**src/rtl/rc4_pkg.sv**
```systemverilog
// rc4_pkg: declarations shared by the RC4 stages.
//   prga_state_t       - PRGA/decrypt FSM states (one per cycle, 12 per byte)
//   ASCII_LOW/HIGH     - bounds of the lowercase letters accepted as plaintext
//   ASCII_SPACE        - the only other accepted plaintext character
//   DEFAULT_MSG_LENGTH - default number of message bytes
package rc4_pkg;

   typedef enum logic [3:0] {
      ST_IDLE,
      ST_READ_I,
      ST_WAIT_I,
      ST_LATCH_I,
      ST_READ_J,
      ST_WAIT_J,
      ST_LATCH_J,
      ST_WRITE_I,
      ST_WRITE_J,
      ST_READ_F,
      ST_WAIT_F,
      ST_LATCH_F,
      ST_WRITE_OUT,
      ST_DONE
   } prga_state_t;

   localparam logic [7:0] ASCII_LOW   = 8'h61;
   localparam logic [7:0] ASCII_HIGH  = 8'h7A;
   localparam logic [7:0] ASCII_SPACE = 8'h20;

   localparam int DEFAULT_MSG_LENGTH = 32;

endpackage

```
**src/rtl/ascii_char_check.sv**
```systemverilog
// ascii_char_check: flags a byte as readable plaintext.
//   char_i   [7:0] : candidate plaintext byte
//   is_valid       : 1 when char_i is 'a'..'z' or a space
module ascii_char_check
   import rc4_pkg::*;
(
   input  logic [7:0] char_i,
   output logic       is_valid
);

   assign is_valid = ((char_i >= ASCII_LOW) && (char_i <= ASCII_HIGH)) ||
                     (char_i == ASCII_SPACE);

endmodule

```
**src/rtl/prga_decrypt.sv**
```systemverilog
// prga_decrypt: RC4 pseudo-random generation + XOR decrypt stage.
// Owns the S memory port after the key schedule has finished, generates
// MSG_LENGTH keystream bytes, XORs them with the encrypted ROM bytes and
// writes the plaintext into the decrypted-result RAM.
//
// Ports:
//   CLOCK_50, reset      : clock, asynchronous active-high reset
//   start                : one-cycle start pulse, honoured in IDLE or DONE only
//   rom_data             : encrypted message bytes, held stable while busy
//   s_data_in            : S memory read data (one cycle after the address)
//   s_address_out/s_data_out/s_write_enable_out : S memory port
//   dec_address_out/dec_data_out/dec_write_enable_out : plaintext RAM port
//   busy                 : high while a run is in progress
//   done                 : level, high in DONE until the next start or reset
//   result_valid         : plaintext readable; meaningful while done is high
//
// Build option: define PRGA_VALIDITY_CHECK_EN to check every plaintext byte
// and abort the run at the first unreadable one (that byte is still written).
module prga_decrypt
   import rc4_pkg::*;
#(
   parameter int MSG_LENGTH = DEFAULT_MSG_LENGTH,
   parameter int K_W        = $clog2(MSG_LENGTH)
)
(
   input  logic                        CLOCK_50,
   input  logic                        reset,
   input  logic                        start,
   input  logic [MSG_LENGTH-1:0][7:0]  rom_data,
   input  logic [7:0]                  s_data_in,
   output logic [7:0]                  s_address_out,
   output logic [7:0]                  s_data_out,
   output logic                        s_write_enable_out,
   output logic [K_W-1:0]              dec_address_out,
   output logic [7:0]                  dec_data_out,
   output logic                        dec_write_enable_out,
   output logic                        busy,
   output logic                        done,
   output logic                        result_valid
);

   prga_state_t    state_q;
   logic [7:0]     i_q, j_q, si_q, sj_q, f_q;
   logic [K_W-1:0] k_q;
   logic           valid_q;

   logic [7:0]     j_d;
   logic [7:0]     plain_d;
   logic           last_byte;
   logic           byte_ok;

   assign j_d       = j_q + s_data_in;
   assign plain_d   = f_q ^ rom_data[k_q];
   assign last_byte = (k_q == K_W'(MSG_LENGTH - 1));

`ifdef PRGA_VALIDITY_CHECK_EN
   ascii_char_check u_char_check (
      .char_i   (plain_d),
      .is_valid (byte_ok)
   );
`else
   assign byte_ok = 1'b1;
`endif

   always_ff @(posedge CLOCK_50 or posedge reset) begin
      if (reset) begin
         state_q <= ST_IDLE;
         i_q     <= '0;
         j_q     <= '0;
         si_q    <= '0;
         sj_q    <= '0;
         f_q     <= '0;
         k_q     <= '0;
         valid_q <= 1'b0;
      end else begin
         case (state_q)
            ST_IDLE, ST_DONE: begin
               if (start) begin
                  i_q     <= 8'd1;
                  j_q     <= 8'd0;
                  k_q     <= '0;
                  valid_q <= 1'b1;
                  state_q <= ST_READ_I;
               end
            end
            ST_READ_I:  state_q <= ST_WAIT_I;
            ST_WAIT_I:  state_q <= ST_LATCH_I;
            ST_LATCH_I: begin
               si_q    <= s_data_in;
               j_q     <= j_d;
               state_q <= ST_READ_J;
            end
            ST_READ_J:  state_q <= ST_WAIT_J;
            ST_WAIT_J:  state_q <= ST_LATCH_J;
            ST_LATCH_J: begin
               sj_q    <= s_data_in;
               state_q <= ST_WRITE_I;
            end
            ST_WRITE_I: state_q <= ST_WRITE_J;
            ST_WRITE_J: state_q <= ST_READ_F;
            ST_READ_F:  state_q <= ST_WAIT_F;
            ST_WAIT_F:  state_q <= ST_LATCH_F;
            ST_LATCH_F: begin
               f_q     <= s_data_in;
               state_q <= ST_WRITE_OUT;
            end
            ST_WRITE_OUT: begin
               k_q <= k_q + 1'b1;
               i_q <= i_q + 8'd1;
               if (!byte_ok) begin
                  valid_q <= 1'b0;
               end
               state_q <= (last_byte || !byte_ok) ? ST_DONE : ST_READ_I;
            end
            default:    state_q <= ST_IDLE;
         endcase
      end
   end

   // The read address is held through the wait and latch cycles so that the
   // data is correct whether the RAM registers only its address or its output too.
   always_comb begin
      s_address_out        = '0;
      s_data_out           = '0;
      s_write_enable_out   = 1'b0;
      dec_address_out      = '0;
      dec_data_out         = '0;
      dec_write_enable_out = 1'b0;
      case (state_q)
         ST_READ_I, ST_WAIT_I, ST_LATCH_I: s_address_out = i_q;
         ST_READ_J, ST_WAIT_J, ST_LATCH_J: s_address_out = j_q;
         ST_WRITE_I: begin
            s_address_out      = i_q;
            s_data_out         = sj_q;
            s_write_enable_out = 1'b1;
         end
         ST_WRITE_J: begin
            s_address_out      = j_q;
            s_data_out         = si_q;
            s_write_enable_out = 1'b1;
         end
         ST_READ_F, ST_WAIT_F, ST_LATCH_F: s_address_out = si_q + sj_q;
         ST_WRITE_OUT: begin
            dec_address_out      = k_q;
            dec_data_out         = plain_d;
            dec_write_enable_out = 1'b1;
         end
         default: ;
      endcase
   end

   assign busy         = (state_q != ST_IDLE) && (state_q != ST_DONE);
   assign done         = (state_q == ST_DONE);
   // Without the checker valid_q is never cleared, so this reads as done.
   assign result_valid = done && valid_q;

endmodule

```
**config.mk**
```make
export PLATFORM = asap7
export DESIGN_NAME = prga_decrypt
export DESIGN_NICKNAME = d
export VERILOG_FILES = /design/src/rtl/rc4_pkg.sv /design/src/rtl/ascii_char_check.sv /design/src/rtl/prga_decrypt.sv
export SDC_FILE = /design/constraint.sdc
export NUM_CORES = 1
export LEC_CHECK = 0
export ABC_AREA = 1
export BUFFER_PORTS_ARGS = -buffer_cell BUFx4_ASAP7_75t_R
export CELL_PAD_IN_SITES_DETAIL_PLACEMENT = 1
export CELL_PAD_IN_SITES_GLOBAL_PLACEMENT = 1
export CORE_AREA = 1 1 19.3 19.5
export CORNER = BC
export DETAILED_ROUTE_END_ITERATION = 7
export DIE_AREA = 0 0 20.3 20.5
export GPL_ROUTABILITY_DRIVEN = 1
export HOLD_SLACK_MARGIN = 3.0
export MAX_ROUTING_LAYER = M5
export PLACE_DENSITY_LB_ADDON = 0.3
export SLEW_MARGIN = 20
export SYNTH_ARGS = -nofsm -noshare
export SYNTH_HDL_FRONTEND = slang
export SYNTH_SLANG_ARGS = --single-unit
```
**constraint.sdc**
```tcl
# times in ps, capacitances in fF
create_clock -name CLOCK_50 -period 417 [get_ports CLOCK_50]
set_input_delay 20.85 -clock CLOCK_50 [delete_from_list [all_inputs] [get_ports CLOCK_50]]
set_output_delay 20.85 -clock CLOCK_50 [all_outputs]
set_load 2 [all_outputs]
```
==> results of run 1 <==
power by group:
group	internal [uW]	switching (uW)
clock	48.5	65.4
combinational	903	1270
sequential	261	90.2
routing by layer:
metal  track usage [%]  part of all wire [%]
M5               3.735                   5.2
M3               27.07                    49
M2               29.06                    38
M4               2.475                   7.9
M7                   -                     0
M6                   -                     0
cells by family (layout without fill, tap and decap cells):
kind of cell	count (synthesis)	after routing	share of synthesized area [%]
other	1	50	0.02950
xor gates and xnor gates	17	17	1.839
buffers and inverters	308	544	13.31
DFF	50	50	12.78
and+or+nand+nor	487	487	29.53
adders and majority gates	5	5	0.5899
AOI/OAI and AO/OA	545	545	41.92
metrics by stage:
step,power (uW),utilization [%],cell area [um2]
after detailed placement,2493,52.78,176.9
after global routing,2721,53.25,178.5
final,2643,53.25,178.5
after global placement,2465,52.78,176.9
after floorplan,2231,-,150.4
after CTS,2611,53.25,178.5
worst reg2reg max path: stages, from the launching register on:
cell,delay (ps)
DFFASRHQNx1,52
BUFx3,42
BUFx3,61
NOR2x1,38
AND3x1,24
INVx1,10
OA21x2,17
OA21x2,15
registers in the layout, indices dropped and copies added (netlist names):
name and cells:
f_q 8, i_q 8, j_q 8, k_q 5, si_q 8, sj_q 8
state_q 4, valid_q 1
placed cells by master (no fill, tap or decap), drive strengths merged, types with 7 or more instances in the layout:
cell type,count
OAI21,193
XOR2,10
INV,206
TIEHI,50
AO21,50
OR2,66
DFFASRHQN,50
NAND3,8
AND2,17
NAND2,231
AOI21,258
AO32,11
NOR2,140
BUF,338
XNOR2,7
AND3,21
OA21,17
final cells by class:
type                    count  share of cell area, %
flip-flops and latches     50                  10.62
repair buffers            332                  18.91
well taps                 136                  2.222
tie cells                  50                  1.225
inverters                 204                  5.114
clock buffers               6                 0.4167
multi-input cells        1054                  61.39
clock inverters             2                0.09804
path summary, 6_finish.rpt:
| path | from | endpoint | slack [ps] |
|---|---|---|---|
| hold reg to reg | valid_q$_DFFE_PP0P_ | valid_q$_DFFE_PP0P_ | 41 |
| max in group asynchronous | reset | f_q[4]$_DFFE_PP0P_ | 311 |
| setup reg to reg | k_q[0]$_DFFE_PP0P_ | k_q[4]$_DFFE_PP0P_ | 150 |
| setup / recovery | k_q[1]$_DFFE_PP0P_ | dec_data_out[0] | -13 |
| hold / removal | s_data_in[1] | sj_q[1]$_DFFE_PP0P_ | 6 |
| min in group asynchronous | reset | valid_q$_DFFE_PP0P_ | 15 |
repair_timing:
action,4_1_cts,5_1_grt
hold buffers,9,0
setup buffers,0,0
endpoints found under the hold margin,13,0
==> impl_summary.md, run 1 <==
Critical path
Counting buffers and inverters, the worst setup path is 10 cells deep. The family of cells with the greatest summed delay on the critical path is compound AO/OA/AOI/OAI gates. STA puts the critical path data arrival time at roughly 400 ps. The worst setup path is launched from a flip-flop.

The critical path in this run is classified as flip-flop to output pin. Of all nets on the critical path, the largest fanout is between 70 and 80. Traced cell by cell, the critical path runs through BUFx6f > OAI21x1 > NOR2x1 > INVx1 > AOI21x1 > OAI21x1 > AOI21x1 > OAI21x1 > AOI21x1 > BUFx4. The slowest cell on the critical path is DFFASRHQNx1. Counting cells, the worst reg-to-reg path comes to 7. Together, buffers and inverters on the worst path number 3. On the worst path, the slowest cell contributes a delay of ~77 ps. At the worst endpoint, the required time is 396 ps.

The critical path capture point type is an output pin.

Drt
The length of routed wiring on M2 is between 1500 and 2000 um. After detailed routing, the average wire length per cell comes to between 2 and 2.5 um. The number of antenna-violating nets in the routed design is 0. The via count of the routed design is roughly 13,000. The amount of wire on M3 after detailed routing is 2176 um. The first TritonRoute pass finished after 2 iterations.

After detailed routing, the M4 layer carries roughly 350 um of wire. For this block, the routed nets add up to between 4000 and 5000 um of wire. The detailed router's first-iteration violation count is roughly 140.

For this run, design rule violations remaining after detail routing come to 0. Using the TritonRoute via totals, the vias-per-cell ratio works out to between 7 and 8.

Cells and area
The net total in the final layout is roughly 2,000. The number of antenna diodes in the final layout is 0. Of the cells placed in the final design, the portion with a size suffix greater than 1 is 27.97%. The sequential cell area in the final layout is about 19 um2. The post-route non-filler standard cell count is about 1,800. The area growth from synthesis to layout is 20.34%. The filler cell count in the final layout is roughly 2,700. In the final layout, the multi-input gates occupy 109.6 um2.

Logic synthesis
Summing the sequential cell areas from Yosys gives roughly an eighth of the chip area. Each instance of the synthesized netlist takes up on average between 0.1 and 0.15 um2. In the synthesized netlist the async set-or-reset flop fraction comes to 100.0%. AOI21x1 takes more of the synthesized area than any other cell. The most numerous cell in the Yosys netlist is AOI21x1.

The number of different library cells used by synthesis comes to 39. Summed over its instances, the top area cell type makes up 20.29% of the synthesized netlist area. For this run, the number of Yosys warnings is 1. After technology mapping, the gate count stands at around 1,400.

The cell area after synthesis is 148.3 um2. By count the netlist is led by AOI21x1 (258), NAND2x1 (227), INVx1 (198). In this run, synthesis produced a sequential element count of 50. The most used flip-flop cell after synthesis is DFFASRHQNx1. After synthesis, the cell types taking the most area are AOI21x1 (20%), OAI21x1 (15%), NAND2x1 (13%).

Floorplan
The core area is ~340 um2. The die span in y is approximately 20 um. The I/O pin total is approximately 300.

The area of the die is approximately 420 um2. The die outline width is approximately 20 um. The starting density of the core is ~44%. The row count is 68.

Outcome
The checks that failed: slew limit, setup timing. The run finished, with violations left.

STA
The post-route worst setup slack is -12.81 ps. Clock skew on the completed layout was measured at 4.237 ps. The worst pin sits at a relative slew slack of -10.69%. The number of setup violations in the final report is 5. The final total negative setup slack is -40.44 ps. For this run, the top clock speed supported by timing is between 2000 and 2500 MHz. The tightest hold path in the finished design has a slack of a little under 6 ps. The transition time at the pin with the least slew margin is 354.2 ps. The number of failing hold endpoints at the final stage was 0.

The number of pins exceeding their max-slew limit in the final report is 25. The share of the clock period used by the worst path after layout is 103.1%. Setup repair after global routing left no endpoint under its margin. The final critical-path required period is between 400 and 500 ps.

GRT
The first global-routing pass estimated just under 7000 um of wire. The global router's overall resource usage is about 17%. The remaining global-route overflow is 0. Entering global routing, the biggest net connects 72 pins. The number of global-route vias before repair is 12,730.

Place
The half-perimeter wire length after placement is 3576 um. The weighted congestion reported at the end of routability-driven placement is approximately 0.63. The count of buffers added on input and output ports is 300. In this run, placement finished with an instance count of approximately 1,800. Before CTS, the worst setup slack after placement is around 100 ps.

Clock network
CTS saw 50 sinks. Post-CTS repair changed the size of 0 cells. The longest clock path from root to sink contains 2 buffers.

TritonCTS built the clock tree. The insertion delay of the later-clocked pin in the worst-skew pair is roughly 46 ps. The tree is rooted in a BUFx4.

The clock transition at the registers of the reported paths is between 20 and 25 ps. CTS built an H-tree with a depth of 2. The CTS buffer count is 5.

Min path
The class of the worst hold path is input pin to flip-flop. The cell count of the worst hold path is 3.

Pwr
Across the VDD grid, the largest voltage drop is approximately 0.0044 V. The power density of the placed cells is between 10,000 and 15,000 nW/um2. The reported leakage power is 0.1085 uW.

Run
The count of maximum capacitance violations is 0.
Note: power is estimated with default switching activity, not from simulation.
==> run 2, diff against run 1 <==
--- a/config.mk
+++ b/config.mk
@@ -5,14 +5,13 @@
 export SDC_FILE = /design/constraint.sdc
 export NUM_CORES = 1
 export LEC_CHECK = 0
-export ABC_AREA = 1
 export BUFFER_PORTS_ARGS = -buffer_cell BUFx4_ASAP7_75t_R
 export CELL_PAD_IN_SITES_DETAIL_PLACEMENT = 1
 export CELL_PAD_IN_SITES_GLOBAL_PLACEMENT = 1
-export CORE_AREA = 1 1 19.3 19.5
+export CORE_AREA = 1 1 16.3 16.5
 export CORNER = BC
 export DETAILED_ROUTE_END_ITERATION = 7
-export DIE_AREA = 0 0 20.3 20.5
+export DIE_AREA = 0 0 17.3 17.5
 export GPL_ROUTABILITY_DRIVEN = 1
 export HOLD_SLACK_MARGIN = 3.0
 export MAX_ROUTING_LAYER = M5
==> run 2 against run 1 <==
Compared with the run above: the flow now finishes without violations; highest routed layer unchanged; critical path depth down 2; critical endpoint is now dec_data_out[1]; die area shrank 27%; clock power up 4%; wire length fell by 30%; sequential share of layout area rose by 4.3 points; hold slack better by 2.4 ps; sequential power down 47%; setup slack better by 37 ps; core utilization grew 1.1 points; sequential cell count is the same; clock-buffer cell count is 2 higher.
==> impl_summary.md, run 2 <==
Floorplan
The I/O pin total is 301. The floorplan step defined a die boundary enclosing 302.8 um2. The die outline width is between 15 and 20 um. The starting density of the core is about two fifths. The initialized floorplan defines 57 standard-cell rows. The die span in y is approximately 18 um. The core area is about 230 um2.

STA
The timing-limited maximum frequency is ~2500 MHz. The transition time at the pin with the least slew margin is about 240 ps. The number of failing hold endpoints at the final stage is 0.

Headroom to the max-slew limit came out at between 20 and 25%. Setup violations remaining at the end of the flow were counted as 0. Clock skew on the completed layout was measured at around 4 ps. Adding up every negative setup slack in the final design gives 0 ps. The number of pins exceeding their max-slew limit in the final report is 0. Setup repair after global routing left no endpoint under its margin.

In the finished design, the share of the clock period the worst path needs comes to ~94%. The final critical-path required period is approximately 390 ps.

Drt
The first TritonRoute pass finished after 4 iterations. In the detailed route, the total length drawn on M4 is approximately 450 um. The length of routed wiring on M2 is around 1000 um. The detailed-route wire length per cell is 2.476 um.

The amount of wire on M3 after detailed routing is 1423 um. The number of antenna-violating nets in the routed design is 0. The remaining routing DRC violations is 0. The final layout contains routed wiring with a total length of approximately 3100 um. Using the TritonRoute via totals, the vias-per-cell ratio works out to approximately 7.1. After the first detailed-routing iteration, the DRC count stood at 269. The via count of the routed design is slightly below 9,000.

Cells and area
The count of inserted antenna diode cells is 0. The commonest non-fill, non-tap cell in the layout is BUFx4. The net count of the finished layout is about 1,400. The area growth from synthesis to layout is 34.93%. The fraction of layout cells with a size suffix above 1 is around 50%.

After filler insertion, the fill cell instance count of the layout stands at roughly 1,800. The library cells used most frequently in the layout, excluding fill and tap cells, are BUFx4 (305), INVx1 (114), NAND2x1 (108), AO21x1 (85), OA211x2 (77). The fraction of the core area covered by cells at the end of the flow is a little over half.

Summing all multi-input logic gate instances after layout gives 64.36 um2. The sequential cells in the finished layout cover a total of 18.95 um2. After routing the design area is about 130 um2.

Logic synthesis
The commonest cells after synthesis are INVx1 (115), NAND2x1 (108), AO21x1 (85). The part of the Yosys area used for sequential elements is about a fifth. Among all flip-flop cells after synthesis, the most frequent one is DFFASRHQNx1. The cell area after synthesis is about 94 um2. The cell count after synthesis came out at ~830. The share of synthesized flip-flops with an asynchronous set or reset is 100.0%.

The warning count from the yosys run is 1. After synthesis, the largest area contributor takes up approximately a fifth of total cell area. The average instance in the mapped netlist occupies 0.1135 um2. By instance count, the leading cell after synthesis is INVx1. In this run, synthesis produced a sequential element count of 50. The synthesized design spends more area on one cell type than any other, namely DFFASRHQNx1. Yosys attributes the largest share of cell area to DFFASRHQNx1 (20%), NAND2x1 (10%), OA211x2 (9.5%).

Synthesis instantiated 39 different standard cells from the library.

Clock network
Once the clock tree was built, the setup fixing pass inserted 0 buffers. The cell sitting at the root of the clock tree is a BUFx4. The number of sinks handled by clock tree synthesis is 50. The CTS buffer count is 5.

For the worst-skew pair, the clock arrives at the later sink with an insertion delay of roughly 45 ps. The H-tree depth reported by CTS is 2. The maximum buffer depth of the clock tree is 2. Clock-pin slew was measured on the worst setup and hold paths at approximately 22 ps. The clock tree from TritonCTS is done.

GRT
The number of global-route vias before repair came to ~8,800. The largest net degree at the start of global routing is 185. The remaining global-route overflow is 0. The global router's overall resource usage is 16.13%.

The first global-routing pass estimated about 4700 um of wire.

Critical path
The startpoint kind of the worst setup timing path is a flip-flop. The worst endpoint required time is a little under 400 ps. The critical path class is flip-flop to output pin.

The critical path capture point type is an output pin. Of all nets on the critical path, the largest fanout is between 150 and 200. For the worst setup path, the data arrival time is about 370 ps.

Outcome
The run finished with clean final reports.

Place
The half-perimeter wire length after placement is 2573 um. In this run the tool buffered the top-level ports with 300 buffer cells. The congestion estimate from routability-driven global placement came to about 0.63. The cell area after placement is between 100 and 150 um2.

Pwr
VDD sags by at most 0.002649 V. For this design the static power due to leakage is ~0.082 uW. The power density of the placed cells is approximately 4500 nW/um2.

Min path
In this run the worst hold path is classified as input pin to flip-flop.

Run
Across the run, the number of max-cap violations was 0.
run 2: cell count changes after synthesis, sizes merged, moves of 35 or more:
cell	delta
AND2	+58
OAI21	-184
OA211	+74
AOI21	-251
OR2	-60
NOR2	-131
NAND2	-123
OR3	+42
AO21	+36
INV	-88
BUF	-35
run 2: timing repair:
item | 4_1_cts | 5_1_grt
gates resized for setup | 0 | 0
hold endpoints to repair | 24 | 0
hold buffers | 8 | 0
run 2: path summary, 6_finish.rpt:
kind                                        start                      to  slack (ps)  cells past startpoint
max                            k_q[0]$_DFFE_PP0P_         dec_data_out[1]          24                      8
min                                         start  state_q[2]$_DFFE_PP0P_           8                      4
max reg2reg                state_q[0]$_DFFE_PP0P_      k_q[3]$_DFFE_PP0P_         128                      6
min reg2reg                   valid_q$_DFFE_PP0P_     valid_q$_DFFE_PP0P_          38                      1
max in group asynchronous                   reset      f_q[6]$_DFFE_PP0P_         376                      3
min in group asynchronous                   reset      f_q[7]$_DFFE_PP0P_          14                      3
run 2: metrics by stage:
stage | instances | setup slack [ps] | total power, uW | hold WS (ps)
2_1_floorplan | 881 | 168.6 | 349.3 | 25.73
3_3_place_gp | 1236 | 122.0 | 453.6 | 37.37
3_5_place_dp | 1236 | 118.6 | 456.7 | 37.04
4_1_cts | 1252 | 66.69 | 574.4 | 6.155
5_1_grt | 1252 | 36.74 | 590.9 | 6.006
6_report | 1252 | 23.89 | 572.5 | 8.211
run 2: layout make-up:
| cell class | instances | share of cell area, % |
|---|---|---|
| clock buffer | 8 | 0.7783 |
| inverter | 116 | 4.040 |
| multi-input combinational | 596 | 50.52 |
| timing repair buffer | 318 | 25.46 |
| tie | 50 | 1.717 |
| sequential | 50 | 14.88 |
| tap | 114 | 2.610 |
run 2: critical path, stage by stage (launching register included):
cell and delay (ps):
DFFASRHQNx1 55, BUFx24 32, AND2x2 50, AO21x1 18
AOI221x1 13, AO221x1 25, AND3x1 22, NOR3x1 15
BUFx4 24
run 2: power breakdown:
| part | internal (uW) | leakage (uW) | total (uW) | switching, uW |
|---|---|---|---|---|
| clock | 58.9 | 0.000805 | 118 | 59.1 |
| sequential | 161 | 0.00580 | 187 | 26.2 |
| combinational | 169 | 0.0750 | 267 | 98.5 |
run 2: routing by layer:
layer  share of wire (%)  vias up  track usage [%]
M5                   6.4        0            4.801
M7                     0        -                -
M1                     -     3462                -
M3                    46      601            24.21
M2                    33     4707            23.86
M4                    14      164            8.134
M6                     0        0                -
run 2: kinds of logic after synthesis:
logic type	Yosys count	share of synthesized area [%]
and+or+nand+nor	280	26.70
adders and majority gates	15	2.317
AOI/OAI and AO/OA	283	36.09
other	1	0.04633
DFF	50	20.08
xor gates and xnor gates	18	3.058
buffers and inverters	185	11.71
==> run 3, diff against run 2 <==
--- a/config.mk
+++ b/config.mk
@@ -15,7 +15,7 @@
 export GPL_ROUTABILITY_DRIVEN = 1
 export HOLD_SLACK_MARGIN = 3.0
 export MAX_ROUTING_LAYER = M5
-export PLACE_DENSITY_LB_ADDON = 0.3
+export PLACE_DENSITY = 0.93
 export SLEW_MARGIN = 20
 export SYNTH_ARGS = -nofsm -noshare
 export SYNTH_HDL_FRONTEND = slang
==> run 3 against run 2 <==
Compared with the run above: sequential power about the same; largest power group unchanged; maximum frequency increased by 0.41%; total power increased by 0.67%; via count increased by 3.1%; setup slack improved by 1.6 ps; combinational power increased by 2%.
==> impl_summary.md, run 3 (synthesis gave the netlist of run 2 again) <==
Critical path
The critical path class is flip-flop to output pin. Along the worst path, the maximum fanout reaches 120. The worst setup path is launched from a flip-flop.

At the worst endpoint, the required time is 396 ps. The arrival time of the worst setup path is roughly 370 ps. The critical path capture point type is an output pin.

STA
The share of the clock period used by the worst path after layout is 93.89%. Setup total negative slack on the finished layout was measured at 0 ps. Setup violations remaining at the end of the flow were counted as 0. The number of failing hold endpoints at the final stage is 0. The transition time at the pin with the least slew margin is 271.0 ps. Based on the critical path, the design can be clocked at up to ~2600 MHz. Headroom to the max-slew limit came out at between 15 and 20%. The number of pins exceeding their max-slew limit in the final report is 0. The final critical-path required period is slightly below 400 ps. The worst setup skew after layout is approximately 4.1 ps. Setup repair after global routing left no endpoint under its margin. The worst hold margin is 8.574 ps.

GRT
Global routing consumed, over all layers together, ~17% of the routing resources. The number of global-route vias before repair is approximately 9,100. Entering global routing, the biggest net connects roughly 120 pins. The first-pass GRT wire length is about 5000 um. The remaining global-route overflow is 0.

Cells and area
The post-route netlist has a little under 50% of its cells at a drive strength greater than 1. The area used by multi-input combinational logic is between 60 and 70 um2. Relative to the synthesized area, the layout overhead comes to 34.53%. The count of inserted antenna diode cells is 0. Leaving out fill and tap cells, the most frequent cells in the layout are BUFx4 (305), INVx1 (114), NAND2x1 (108), AO21x1 (85), OA211x2 (77). The fraction of the core area covered by cells at the end of the flow is a little over half. The commonest non-fill, non-tap cell in the layout is BUFx4. The filler cells instantiated in the layout total roughly 1,800. The sequential cell area in the final layout is about 19 um2. The net count of the finished layout is roughly 1,400.

Drt
The count of nets left with antenna violations once routing finished came out at 0. After the first detailed-routing iteration, the DRC count stood at about 290. The remaining routing DRC violations is 0. The routed wire length is ~3200 um.

After detailed routing, the average wire length per cell comes to 2.580 um. For this run, the detailed router's first-pass iteration total came to 4. The via count of the routed design is a little over 9,000. Dividing the detail-routed via count by the number of cells gives 7.364.

Outcome
The flow ran to the end, and the final reports show no timing, DRC or antenna violations.

Place
The half-perimeter wire length after placement is approximately 2700 um. The weighted congestion reported at the end of routability-driven placement is ~0.67. The count of buffers added on input and output ports is 300.

Floorplan
The starting density of the core is around 40%. The I/O pin total is ~300. The row count is 57. The die is about 18 um tall.

The core region is 234.4 um2. The die outline width is about 17 um. The floorplan step defined a die boundary enclosing 302.8 um2.

Clock network
The root buffer selected by CTS is BUFx4. The number of sinks handled by clock tree synthesis is 50. Clock latency on the worst-skew pair, taken at its later pin, is approximately 44 ps. TritonCTS built the clock tree. The CTS buffer count is 5.

The H-tree was split into 2 levels. The number of resized instances in the post-cts repair step is 0. The clock transition at the registers of the reported paths is ~22 ps. After clock tree synthesis, the setup repair step added 0 buffers. Counting along the longest clock path gives a buffer depth of 2.

Pwr
The reported leakage power is 0.08105 uW. The power density of the placed cells is about 4500 nW/um2. The maximum resistive drop on vdd is around 0.0022 V.

Run
The count of maximum capacitance violations is 0.

Min path
The path class of the tightest hold or removal check is input pin to flip-flop.
run 3: cell types whose count changed in the layout (fill, tap and decap cells not counted):
| cell | before | now |
|---|---|---|
| BUFx3 | 9 | 8 |
| BUFx24 | 1 | 0 |
| BUFx6f | 0 | 1 |
run 3: path summary, 6_finish.rpt:
check	start	to	slack [ps]	cells after the start
min reg2reg	valid_q$_DFFE_PP0P_	valid_q$_DFFE_PP0P_	37	1
max in group asynchronous	reset	j_q[1]$_DFFE_PP0P_	373	3
max	k_q[0]$_DFFE_PP0P_	dec_data_out[0]	25	8
min in group asynchronous	reset	f_q[7]$_DFFE_PP0P_	14	3
min	s_data_in[1]	sj_q[1]$_DFFE_PP0P_	9	3
max reg2reg	state_q[0]$_DFFE_PP0P_	state_q[2]$_DFFE_PP0P_	125	7
run 3: cell type report:
class                      count  area share, %
tap                          114          2.617
multi-input combinational    596          50.67
tie                           50          1.722
timing repair buffer         317          25.23
sequential                    50          14.92
inverter                     116          4.052
clock buffer                   8         0.7806
run 3: metrics by stage:
stage,setup slack (ps),cells,total power [uW],cell area [um2]
floorplan,168.6,881,349.3,96.55
global placement,122.3,1235,453.6,125.4
detailed placement,118.0,1235,460.0,125.4
CTS,69.02,1251,576.3,127.0
global route,55.88,1251,591.4,127.0
finish,25.49,1251,576.3,127.0
run 3: per-layer routing:
layer	wire length [um]	up-vias	track usage, %
M1	-	3460	-
M2	1009	4863	23.76
M3	1518	667	25.50
M4	434	222	7.159
M5	266	0	6.069
M6	0	0	-
M7	0	-	-
run 3: critical path, stage by stage (launching register included):
cell and delay (ps):
DFFASRHQNx1 54, BUFx6f 26, AND2x2 51, AO21x1 19, AOI221x1 11, AO221x1 29, AND3x1 23, NOR3x1 11
BUFx4 22
run 3: timing repair:
action                     4_1_cts  5_1_grt
hold endpoints to repair        24        0
setup endpoints to repair        0        0
hold buffers                     8        0
run 3: power breakdown:
part | internal, uW | switching, uW
Combinational | 169 | 103
Sequential | 161 | 26.8
Clock | 58.9 | 57.5
